<file path="config.mk">
export PLATFORM = ihp-sg13g2
export DESIGN_NAME = uart_tx_arbiter
export DESIGN_NICKNAME = d
export VERILOG_FILES = /design/src/rtl/uart_arb_pkg.sv /design/src/rtl/uart_rr_pick.sv /design/src/rtl/uart_tx_arbiter.sv
export SDC_FILE = /design/constraint.sdc
export NUM_CORES = 1
export LEC_CHECK = 0
export BUFFER_PORTS_ARGS = -buffer_cell sg13g2_buf_4
export CAP_MARGIN = 0
export CORE_MARGIN = 20
export CORE_UTILIZATION = 50
export DETAILED_ROUTE_END_ITERATION = 7
export PLACE_DENSITY = 0.74
export SYNTH_ARGS = -nofsm -noshare
export SYNTH_HDL_FRONTEND = slang
export SYNTH_SLANG_ARGS = --single-unit
</file>
<file path="constraint.sdc">
create_clock -name CLK -period 1.9 [get_ports CLK]
set_input_delay 0.475 -clock CLK [delete_from_list [all_inputs] [get_ports CLK]]
set_output_delay 0.475 -clock CLK [all_outputs]
set_load 0.05 [all_outputs]
</file>
<file path="src/rtl/uart_arb_pkg.sv">
// Shared types and helpers for the UART TX arbiter and its round-robin picker.
package uart_arb_pkg;

  typedef enum logic {ARB_IDLE, ARB_LOCKED} arb_state_t;

  localparam int CNT_W       = 8;
  localparam int DEF_NUM_REQ = 4;

  // Round-robin successor with explicit wrap so non-power-of-2 counts work.
  function automatic int next_ptr(input int ptr, input int n);
    return (ptr + 1 >= n) ? 0 : ptr + 1;
  endfunction

endpackage

</file>
<file path="src/rtl/uart_rr_pick.sv">
// Combinational round-robin picker: first set request at or after i_ptr, wrapping.
module uart_rr_pick
  import uart_arb_pkg::*;
#(
  parameter int N     = DEF_NUM_REQ,
  parameter int PTR_W = $clog2(N)
) (
  input  logic [N-1:0]     i_req,
  input  logic [PTR_W-1:0] i_ptr,
  output logic [N-1:0]     o_pick,
  output logic [PTR_W-1:0] o_idx
);

  int               w_sum;
  logic [PTR_W-1:0] w_j;
  logic             w_found;

  always_comb begin
    o_pick  = '0;
    o_idx   = '0;
    w_found = 1'b0;
    w_sum   = 0;
    w_j     = '0;
    for (int k = 0; k < N; k++) begin
      w_sum = int'(i_ptr) + k;
      if (w_sum >= N) w_sum = w_sum - N;
      w_j = PTR_W'(w_sum);
      if (!w_found && i_req[w_j]) begin
        w_found     = 1'b1;
        o_pick[w_j] = 1'b1;
        o_idx       = w_j;
      end
    end
  end

endmodule

</file>
<file path="src/rtl/uart_tx_arbiter.sv">
// Round-robin, packet-locked arbiter sharing the uart_fifo transmit port.
// Define UART_ARB_PRIO_EN to give requester 0 strict priority when idle.
module uart_tx_arbiter
  import uart_arb_pkg::*;
#(
  parameter int NUM_REQ       = DEF_NUM_REQ,
  parameter int MAX_BURST     = 16,
  parameter int STALL_TIMEOUT = 255
) (
  input  logic                 CLK,
  input  logic                 RESET,
  input  logic [NUM_REQ-1:0]   req_valid,
  input  logic [8*NUM_REQ-1:0] req_data,
  input  logic [NUM_REQ-1:0]   req_last,
  output logic [NUM_REQ-1:0]   req_ready,
  output logic [NUM_REQ-1:0]   grant,
  output logic [7:0]           tx_byte,
  output logic                 transmit,
  input  logic                 tx_fifo_full,
  output logic                 burst_drop
);

  localparam int PTR_W = $clog2(NUM_REQ);
  localparam logic [CNT_W-1:0] BURST_LAST = CNT_W'(MAX_BURST - 1);
  localparam logic [CNT_W-1:0] STALL_LAST = CNT_W'(STALL_TIMEOUT - 1);

  arb_state_t         r_state, w_state_nxt;
  logic [PTR_W-1:0]   r_owner, w_owner_nxt;
  logic [PTR_W-1:0]   r_ptr, w_ptr_nxt;
  logic [CNT_W-1:0]   r_burst, w_burst_nxt;
  logic [CNT_W-1:0]   r_stall, w_stall_nxt;
  logic [NUM_REQ-1:0] r_grant, w_grant_nxt;
  logic [7:0]         r_tx_byte, w_tx_byte_nxt;
  logic               r_transmit, w_transmit_nxt;
  logic               r_drop, w_drop_nxt;

  logic [NUM_REQ-1:0] w_pick, w_win_onehot;
  logic [PTR_W-1:0]   w_pick_idx, w_win_idx, w_ptr_inc, w_ptr_after;
  logic               w_owner_valid, w_owner_last, w_accept;
  logic [7:0]         w_owner_data;

  uart_rr_pick #(.N(NUM_REQ), .PTR_W(PTR_W)) u_pick (
    .i_req  (req_valid),
    .i_ptr  (r_ptr),
    .o_pick (w_pick),
    .o_idx  (w_pick_idx)
  );

  assign w_ptr_inc = PTR_W'(next_ptr(int'(r_owner), NUM_REQ));

`ifdef UART_ARB_PRIO_EN
  assign w_win_onehot = req_valid[0] ? NUM_REQ'(1) : w_pick;
  assign w_win_idx    = req_valid[0] ? '0 : w_pick_idx;
  assign w_ptr_after  = (r_owner == '0) ? r_ptr : w_ptr_inc;
`else
  assign w_win_onehot = w_pick;
  assign w_win_idx    = w_pick_idx;
  assign w_ptr_after  = w_ptr_inc;
`endif

  always_comb begin
    w_owner_valid = 1'b0;
    w_owner_last  = 1'b0;
    w_owner_data  = 8'h00;
    for (int i = 0; i < NUM_REQ; i++) begin
      if (PTR_W'(i) == r_owner) begin
        w_owner_valid = req_valid[i];
        w_owner_last  = req_last[i];
        w_owner_data  = req_data[i*8 +: 8];
      end
    end
  end

  // Holding off after each strobe absorbs the one-cycle lag of tx_fifo_full.
  assign w_accept  = (r_state == ARB_LOCKED) && w_owner_valid && !tx_fifo_full && !r_transmit;
  assign req_ready = w_accept ? r_grant : '0;

  always_comb begin
    w_state_nxt    = r_state;
    w_owner_nxt    = r_owner;
    w_ptr_nxt      = r_ptr;
    w_burst_nxt    = r_burst;
    w_stall_nxt    = r_stall;
    w_grant_nxt    = r_grant;
    w_tx_byte_nxt  = 8'h00;
    w_transmit_nxt = 1'b0;
    w_drop_nxt     = 1'b0;
    case (r_state)
      ARB_IDLE: begin
        if (|req_valid) begin
          w_state_nxt = ARB_LOCKED;
          w_owner_nxt = w_win_idx;
          w_grant_nxt = w_win_onehot;
          w_burst_nxt = '0;
          w_stall_nxt = '0;
        end
      end
      ARB_LOCKED: begin
        if (w_accept) begin
          w_transmit_nxt = 1'b1;
          w_tx_byte_nxt  = w_owner_data;
        end
        if (w_accept && w_owner_last) begin
          w_state_nxt = ARB_IDLE;
          w_grant_nxt = '0;
          w_ptr_nxt   = w_ptr_after;
        end else if ((w_accept && r_burst == BURST_LAST) ||
                     (!w_owner_valid && r_stall == STALL_LAST)) begin
          w_state_nxt = ARB_IDLE;
          w_grant_nxt = '0;
          w_ptr_nxt   = w_ptr_after;
          w_drop_nxt  = 1'b1;
        end else if (w_accept) begin
          w_burst_nxt = r_burst + CNT_W'(1);
          w_stall_nxt = '0;
        end else if (!w_owner_valid) begin
          w_stall_nxt = r_stall + CNT_W'(1);
        end
      end
      default: w_state_nxt = ARB_IDLE;
    endcase
  end

  always_ff @(posedge CLK) begin
    if (RESET) begin
      r_state    <= ARB_IDLE;
      r_owner    <= '0;
      r_ptr      <= '0;
      r_burst    <= '0;
      r_stall    <= '0;
      r_grant    <= '0;
      r_tx_byte  <= 8'h00;
      r_transmit <= 1'b0;
      r_drop     <= 1'b0;
    end else begin
      r_state    <= w_state_nxt;
      r_owner    <= w_owner_nxt;
      r_ptr      <= w_ptr_nxt;
      r_burst    <= w_burst_nxt;
      r_stall    <= w_stall_nxt;
      r_grant    <= w_grant_nxt;
      r_tx_byte  <= w_tx_byte_nxt;
      r_transmit <= w_transmit_nxt;
      r_drop     <= w_drop_nxt;
    end
  end

  assign grant      = r_grant;
  assign tx_byte    = r_tx_byte;
  assign transmit   = r_transmit;
  assign burst_drop = r_drop;

endmodule

</file>
# Yosys cells after proc, flatten, opt, wreduce, memory -nomap -nowiden
# Cells that the tools add are included.
[totals] reg_bits=35 out_inout_bits=18 wordCells=146
[classes] addsub=10 n_lt_le_gt_ge=13 eq_ne=11 muxes=67 bitwise_logic=5 reduce_logical=31
[ops] op="two-way mux 8 bit" count=12
[ops] op="two-way mux 4 bit" count=8
[ops] op="one-hot mux 8 bit (2 select lines)" count=2
[ops] op="two-way mux 1 bit" count=24
[ops] op="two-way mux 2 bit" count=11
[ops] op="adder 8 x 1 -> 8 bit, second input constant" count=2
[ops] op="logical AND 1 bit" count=13
[ops] op="greater-or-equal comparator 3 bit, second input constant" count=4
[ops] op="< comparator 2 x 3 -> 1 bit, second input constant" count=4
[ops] op="bitwise OR 4 bit" count=3
[ops] op="binary-select mux 1 bit (select 2 bit)" count=4
[ops] op="demux 1 bit (select 2 bit)" count=4
[ops] op="== test 8 x 4 -> 1 bit, second input constant" count=1
[ops] op="== test 8 bit, second input constant" count=1
[ops] op="greater-or-equal comparator 2 x 1 -> 1 bit, second input constant" count=4
[ops] op="one-hot mux 4 bit (2 select lines)" count=1
[ops] op="AND reduction 4 bit" count=2
[ops] op="subtractor 2 x 1 -> 2 bit, second input constant" count=4
[ops] op="adder 2 x 1 -> 3 bit, second input constant" count=2
[ops] op="adder 2 x 2 -> 3 bit, second input constant" count=2
[ops] op="logical NOT 1 bit" count=6
[ops] op="inequality test 2 bit, second input constant" count=3
[ops] op="AND reduction 2 bit" count=3
[ops] op="OR reduction 3 bit" count=2
[ops] op="13 further kinds" count=15

# Logic depth before layout (Yosys ltp)
# Gate-level depths: netlist of the first run.
[depth] depth_word=16 depth_mapped=8 ltp_nobuf=6

# Modules after synthesis
# Synthesis of the first run repeated with hierarchy kept, for this count alone.
[hier_totals] hier_cells=243 area_unflattened_um2=3922.5
[modules_own_cells] mod="uart_tx_arbiter" instances=1 cells_per_inst=209 area_per_inst_um2=3614.1 seq_area_each_um2=1714.6
[modules_own_cells] mod="uart_rr_pick" instances=1 cells_per_inst=34 area_per_inst_um2=308.4 seq_area_each_um2=0.0

# Worst setup path before layout of the first run
# OpenSTA, ideal clock, no wires.
[synth_path] kind="input to output" start="input port req_valid[2]" end="output port req_ready[0]" arrival_time_ns=1.222 required_ns=1.425 path_slack_ns=0.203 cell_stages=5 path_buffers=2 path_cell_list="buf_4 -> mux4_1 -> and3_2 -> buf_8 -> and2_1"
[synth_between] elab_chain_len=6
[synth_rtl] item="start, declared" line="uart_tx_arbiter.sv:12" text="input logic [NUM_REQ-1:0] req_valid,"
[synth_rtl] item="two-way mux 1 bit (2 in series)" line="uart_tx_arbiter.sv:66" text="if (PTR_W'(i) == r_owner) begin"
[synth_rtl] item="logical AND 1 bit (3 in series)" line="uart_tx_arbiter.sv:75" text="assign w_accept = (r_state == ARB_LOCKED) && w_owner_valid && !tx_fifo_full && !r_transmit;"
[synth_rtl] item="two-way mux 4 bit" line="uart_tx_arbiter.sv:76" text="assign req_ready = w_accept ? r_grant : '0;"
[synth_rtl] item="end, declared" line="uart_tx_arbiter.sv:15" text="output logic [NUM_REQ-1:0] req_ready,"
# Every way passes these cells.

# Worst setup path in the final report of the first run
[layout_path] start="input port req_valid[3]" end="output port req_ready[0]"
[layout_between] elab_chain_len=5
[layout_rtl] item="two-way mux 1 bit" line="uart_tx_arbiter.sv:66"
[layout_rtl] item="logical AND 1 bit (3 in series)" line="uart_tx_arbiter.sv:75"
[layout_rtl] item="two-way mux 4 bit" line="uart_tx_arbiter.sv:76"
# Every way passes these cells.

==> results of run 1 <==
layout make-up:
type	instances	area [um2]	share of cell area
Clock buffer	9	130.6	0.02504
Clock inverter	5	27.22	0.005217
Inverter	12	65.32	0.01252
Multi-Input combinational cell	184	2043	0.3917
Sequential cell	35	1715	0.3287
Tie cell	35	254.0	0.04870
Timing Repair Buffer	75	981.6	0.1882
worst max-delay path, stage by stage:
cell and delay (ps):
buf_4 80, mux4_1 220, and3_2 200, and2_1 110, buf_4 120
registers in the layout (all words and copies together), names as in the netlist:
signal / count
burst_drop: 1
grant: 4
r_burst: 8
r_owner: 2
r_ptr: 2
r_stall: 8
r_state: 1
transmit: 1
tx_byte: 8
where the power goes:
part	switching [mW]	internal (mW)
sequential	0.00955	1.01
combinational	0.0943	0.111
clock	0.176	0.181
total	0.280	1.30
through the flow:
step | hold slack [ps] | utilization
after floorplan | 283.3 | -
after global placement | 312.5 | 0.6850
after detailed placement | 316.6 | 0.6850
after CTS | 328.7 | 0.7064
after global routing | 341.8 | 0.7064
final | 323.0 | 0.7064
how the worst max path moves through the flow:
stage,to,start
6_report,req_ready[0],req_valid[3]
5_1_grt,req_ready[3],req_valid[3]
4_1_cts,req_ready[0],req_valid[3]
3_5_place_dp,grant[1],req_valid[3]
3_3_place_gp,grant[2],req_valid[3]
2_1_floorplan,req_ready[0],req_valid[2]
routing by layer:
metal	vias to the layer above	wire, um
Metal1	1078	-
Metal2	823	4627
Metal3	24	3318
Metal4	2	111
Metal5	-	38
logic make-up (layout without fill, tap and decap cells):
family,after synthesis,count (layout),share of synthesized area
compound gates,63,63,0.1571
buf+inv,25,101,0.05251
simple gates,106,106,0.2393
flops,35,35,0.4315
other cells,1,35,0.001827
mux,14,14,0.1142
xor+xnor,1,1,0.003653
cell usage in the layout (no fill, tap or decap), types with 2 or more instances in the layout:
master	n
tiehi	35
o21ai_1	28
nor3_1	7
or2_1	4
nand3_1	7
buf_1	14
dfrbpq_1	35
a221oi_1	2
buf_4	69
nor2_1	14
a21o_1	11
nand4_1	4
nor2b_1	19
mux4_1	10
nand2_1	17
inv_1	17
and3_1	4
a21oi_1	21
and2_1	11
or4_1	2
nor4_1	2
nand2b_1	12
mux2_1	4
==> results.sh, run 1 <==
export IMPL_status="complete, no violations"
export IMPL_cp_data_arrival_time_ps=1210
export IMPL_drcViolationCount=0
export IMPL_grt_util_metal2=0.1974
export IMPL_clk_path_buf_depth=2
export IMPL_synth_distinct_cells=30
export IMPL_taps=0
export IMPL_core_mm2=0.007385
export IMPL_holdPathStages=1
export IMPL_metal3_usage=0.09877
export IMPL_hold_end="r_burst[3]"
export IMPL_clk_pin_slew_ps=40
export IMPL_clock_latency_ps=230
export IMPL_start_kind="input port"
export IMPL_syn_to_final_growth_pct=31.28
export IMPL_dpl_cell_count=341
export IMPL_finalPower_mw=1.583
export IMPL_wl_per_cell_um=22.80
export IMPL_reg2reg_depth=7
export IMPL_leakage_nw=168.7
export IMPL_hold_class="reg2reg"
export IMPL_drv_slew=0
export IMPL_ir_drop_mv=4.045
export IMPL_start_util=0.5381
export IMPL_rsz0062_at_grt="no"
export IMPL_vias=1927
export IMPL_cts_setup_buffers=0
export IMPL_synthFlopType="dfrbpq_1"
export IMPL_ctsRootBufferMaster="buf_4"
export IMPL_worstPathRequired_ps=1420
export IMPL_synthMostInstantiatedCell="dfrbpq_1"
export IMPL_grt_overflow_total=0
export IMPL_antenna_found_initial=0
export IMPL_hold_start="r_burst[3]"
export IMPL_postRouteAntennaNets=0
export IMPL_ys_top_cells_by_count="dfrbpq_1 (35), o21ai_1 (28), a21oi_1 (21)"
export IMPL_fill_cells=356
export IMPL_io_buffers=60
export IMPL_rr_endpoint="grant[3]"
export IMPL_hold_viol_final=0
export IMPL_grt_max_degree=9
export IMPL_drt_pass1_iterations=4
export IMPL_relSlewSlack=0.8610
export IMPL_syn_avg_cell_area_um2=16.22
export IMPL_cts_htree_levels=3
export IMPL_tritoncts_num_buffers=9
export IMPL_drv_cap=0
export IMPL_clkSinkCount=35
export IMPL_yosys_warnings=1
export IMPL_setup_tns_ps=0
export IMPL_grt_pass1_vias=2007
export IMPL_setup_viol=0
export IMPL_synth_top_area_share=0.4315
export IMPL_synthCells=245
export IMPL_final_nets=395
export IMPL_p_per_area_mw_per_mm2=303.5
export IMPL_fin_crit_sh=0.8875
export IMPL_reg2reg_slack_ps=370
export IMPL_ys_seq_area_frac=0.4315
export IMPL_num_rows=22
export IMPL_postCtsHoldBufs=0
export IMPL_dp_slack_ps=112.2
export IMPL_yosys_area_top_type="dfrbpq_1"
export IMPL_min_period_ps=1686
export IMPL_path_max_fanout=7
export IMPL_fp_dieArea_mm2=0.01668
export IMPL_place_area_mm2=0.005059
export IMPL_gp_congestion=0.5236
export IMPL_max_freq_mhz=593.0
export IMPL_chipWidth_um=129.1
export IMPL_grtUsagemetal4=0
export IMPL_fin_cells=355
export IMPL_postLayoutCellArea_mm2=0.005216
export IMPL_ioPinCount=61
export IMPL_grt_pass1_wl_um=12880
export IMPL_cts_resized=0
export IMPL_drv_fanout=0
export IMPL_wirelength_um=8095
export IMPL_path_class="in2out"
export IMPL_die_y_um=129.1
export IMPL_dp_hpwl_um=6610
export IMPL_finClkSkew_ps=4.341
export IMPL_grt_use_total=0.07102
export IMPL_diodes=0
export IMPL_worstReg2RegStart="r_owner[1]"
export IMPL_drt_iter0_drc=85
export IMPL_syn_area_mm2=0.003974
export IMPL_layout_setup_ws_ps=213.8
export IMPL_cts_tree="built"
export IMPL_tightest_slew_ps=348.6
export IMPL_ys_ff_latch=35
export IMPL_synthTopCellsByArea="dfrbpq_1 (43%), mux4_1 (9.6%), o21ai_1 (6.4%), a21oi_1 (4.8%), nor2b_1 (4.3%)"
export IMPL_endpoint_kind="primary output"
export IMPL_layout_drive_gt1_share=0.2028
export IMPL_vias_per_cell=5.428
export IMPL_busiest_layer="Metal2"
Note: power is estimated with default switching activity, not from simulation.
==> inputs of run 2 (changes only) <==
- CORE_UTILIZATION: 50 -> 54
- PLACE_DENSITY: 0.74 -> 0.79
==> results.sh, run 2 (synthesized netlist as in run 1, its figures left out) <==
export IMPL_hold_class="reg2reg"
export IMPL_drt_pass1_iterations=4
export IMPL_finalPower_mw=1.582
export IMPL_antenna_found_initial=0
export IMPL_fp_dieArea_mm2=0.01582
export IMPL_drt_iter0_drc=106
export IMPL_die_y_um=125.8
export IMPL_rr_endpoint="r_stall[5]"
export IMPL_layout_drive_gt1_share=0.1989
export IMPL_tritoncts_num_buffers=9
export IMPL_leakage_nw=122.2
export IMPL_postCtsHoldBufs=0
export IMPL_taps=0
export IMPL_cp_slowest_stage_delay_ps=220
export IMPL_clock_latency_ps=220
export IMPL_hold_worst_slack_ps=318.0
export IMPL_path_class="in2out"
export IMPL_cpMostUsedCell="buf_4"
export IMPL_reg2reg_slack_ps=380
export IMPL_worst_path_buf_inv=2
export IMPL_io_buffers=60
export IMPL_fin_crit_sh=0.9040
export IMPL_setup_viol=0
export IMPL_min_period_ps=1718
export IMPL_worstReg2RegStart="r_owner[1]"
export IMPL_drv_slew=0
export IMPL_worst_path_dominant_cell_family="simple AND/OR/NAND/NOR gates"
export IMPL_rsz0062_at_grt="no"
export IMPL_start_util=0.5859
export IMPL_grt_pass1_wl_um=13100
export IMPL_max_freq_mhz=582.2
export IMPL_hold_viol_final=0
export IMPL_drcViolationCount=0
export IMPL_wl_per_cell_um=22.89
export IMPL_ctsRootBufferMaster="buf_4"
export IMPL_vias=1980
export IMPL_tightest_slew_ps=349.8
export IMPL_clkSinkCount=35
export IMPL_dp_hpwl_um=6716
export IMPL_drv_cap=0
export IMPL_final_common_cell="buf_4"
export IMPL_cts_tree="built"
export IMPL_crit_start="req_valid[3]"
export IMPL_dpl_cell_count=343
export IMPL_ioPinCount=61
export IMPL_gp_congestion=0.5483
export IMPL_ir_drop_mv=7.113
export IMPL_status="complete, no violations"
export IMPL_finClkSkew_ps=8.091
export IMPL_final_nets=397
export IMPL_grt_overflow_total=0
export IMPL_cts_resized=0
export IMPL_cpMaxStageDelayCell="mux4_1"
export IMPL_num_rows=21
export IMPL_setup_tns_ps=0
export IMPL_start_kind="input port"
export IMPL_drv_fanout=0
export IMPL_grt_use_total=0.07434
export IMPL_vias_per_cell=5.546
export IMPL_reg2reg_depth=7
export IMPL_syn_to_final_growth_pct=31.60
export IMPL_cp_cell_sequence="buf_4 > mux4_1 > and3_2 > and2_1 > buf_4"
export IMPL_cts_htree_levels=3
export IMPL_relSlewSlack=0.8605
export IMPL_cp_data_arrival_time_ps=1240
export IMPL_mostFrequentLayoutCells="buf_4 (69), dfrbpq_1 (35), tiehi (35), o21ai_1 (28), a21oi_1 (21)"
export IMPL_diodes=0
export IMPL_worstPathRequired_ps=1420
export IMPL_clk_path_buf_depth=2
export IMPL_wirelength_um=8171
export IMPL_cts_setup_buffers=0
export IMPL_core_mm2=0.006782
export IMPL_grt_pass1_vias=2045
export IMPL_cp_endpoint="req_ready[1]"
export IMPL_path_max_fanout=8
export IMPL_clk_pin_slew_ps=40
export IMPL_grt_max_degree=9
export IMPL_chipWidth_um=125.8
export IMPL_postRouteAntennaNets=0
export IMPL_p_per_area_mw_per_mm2=302.5
export IMPL_cp_depth=5
export IMPL_fin_cells=357
export IMPL_endpoint_kind="primary output"
-- run 2: cell type report --
class | count | area (um2)
Tie cell | 35 | 254.0
Clock buffer | 9 | 130.6
Inverter | 12 | 65.32
Timing Repair Buffer | 77 | 994.3
Clock inverter | 5 | 27.22
Sequential cell | 35 | 1715
Fill cell | 343 | 1553
Multi-Input combinational cell | 184 | 2043
-- run 2: how the worst min path moves through the flow --
stage	startpoint	endpoint	slack, ps	cells after the start
4_1_cts	r_stall[5]	r_stall[5]	320	1
5_1_grt	r_stall[5]	r_stall[5]	330	1
3_3_place_gp	r_stall[5]	r_stall[5]	310	1
2_1_floorplan	r_stall[5]	r_stall[5]	280	1
3_5_place_dp	r_stall[5]	r_stall[5]	310	1
6_report	r_stall[5]	r_stall[5]	320	1
-- run 2: report_power, final --
| group | switching (mW) | internal (mW) |
|---|---|---|
| clock | 0.172 | 0.181 |
| sequential | 0.00891 | 1.01 |
| combinational | 0.0971 | 0.111 |
-- run 2: worst register-to-register path: stages (launching register included) --
cell	delay [ps]
dfrbpq_1	300
mux4_1	240
and3_2	170
buf_1	120
nand2b_1	210
nand2b_1	130
and2_1	80
a221oi_1	120
-- run 2: metal layers --
metal	vias to the layer above	routed length, um	global-route usage
Metal3	43	3010	0.09840
Metal5	-	0	0
Metal1	1086	-	-
Metal2	851	4930	0.2120
Metal4	0	230	0.002090
-- run 2: through the flow --
| stage | setup slack (ps) | utilization | instance area, um2 |
|---|---|---|---|
| final | 182.3 | 0.7710 | 5229 |
| after global routing | 138.3 | 0.7710 | 5229 |
| after CTS | 179.4 | 0.7710 | 5229 |
| after detailed placement | 132.2 | 0.7477 | 5071 |
| after global placement | 182.9 | 0.7477 | 5071 |
| after floorplan | 203.1 | - | 4220 |
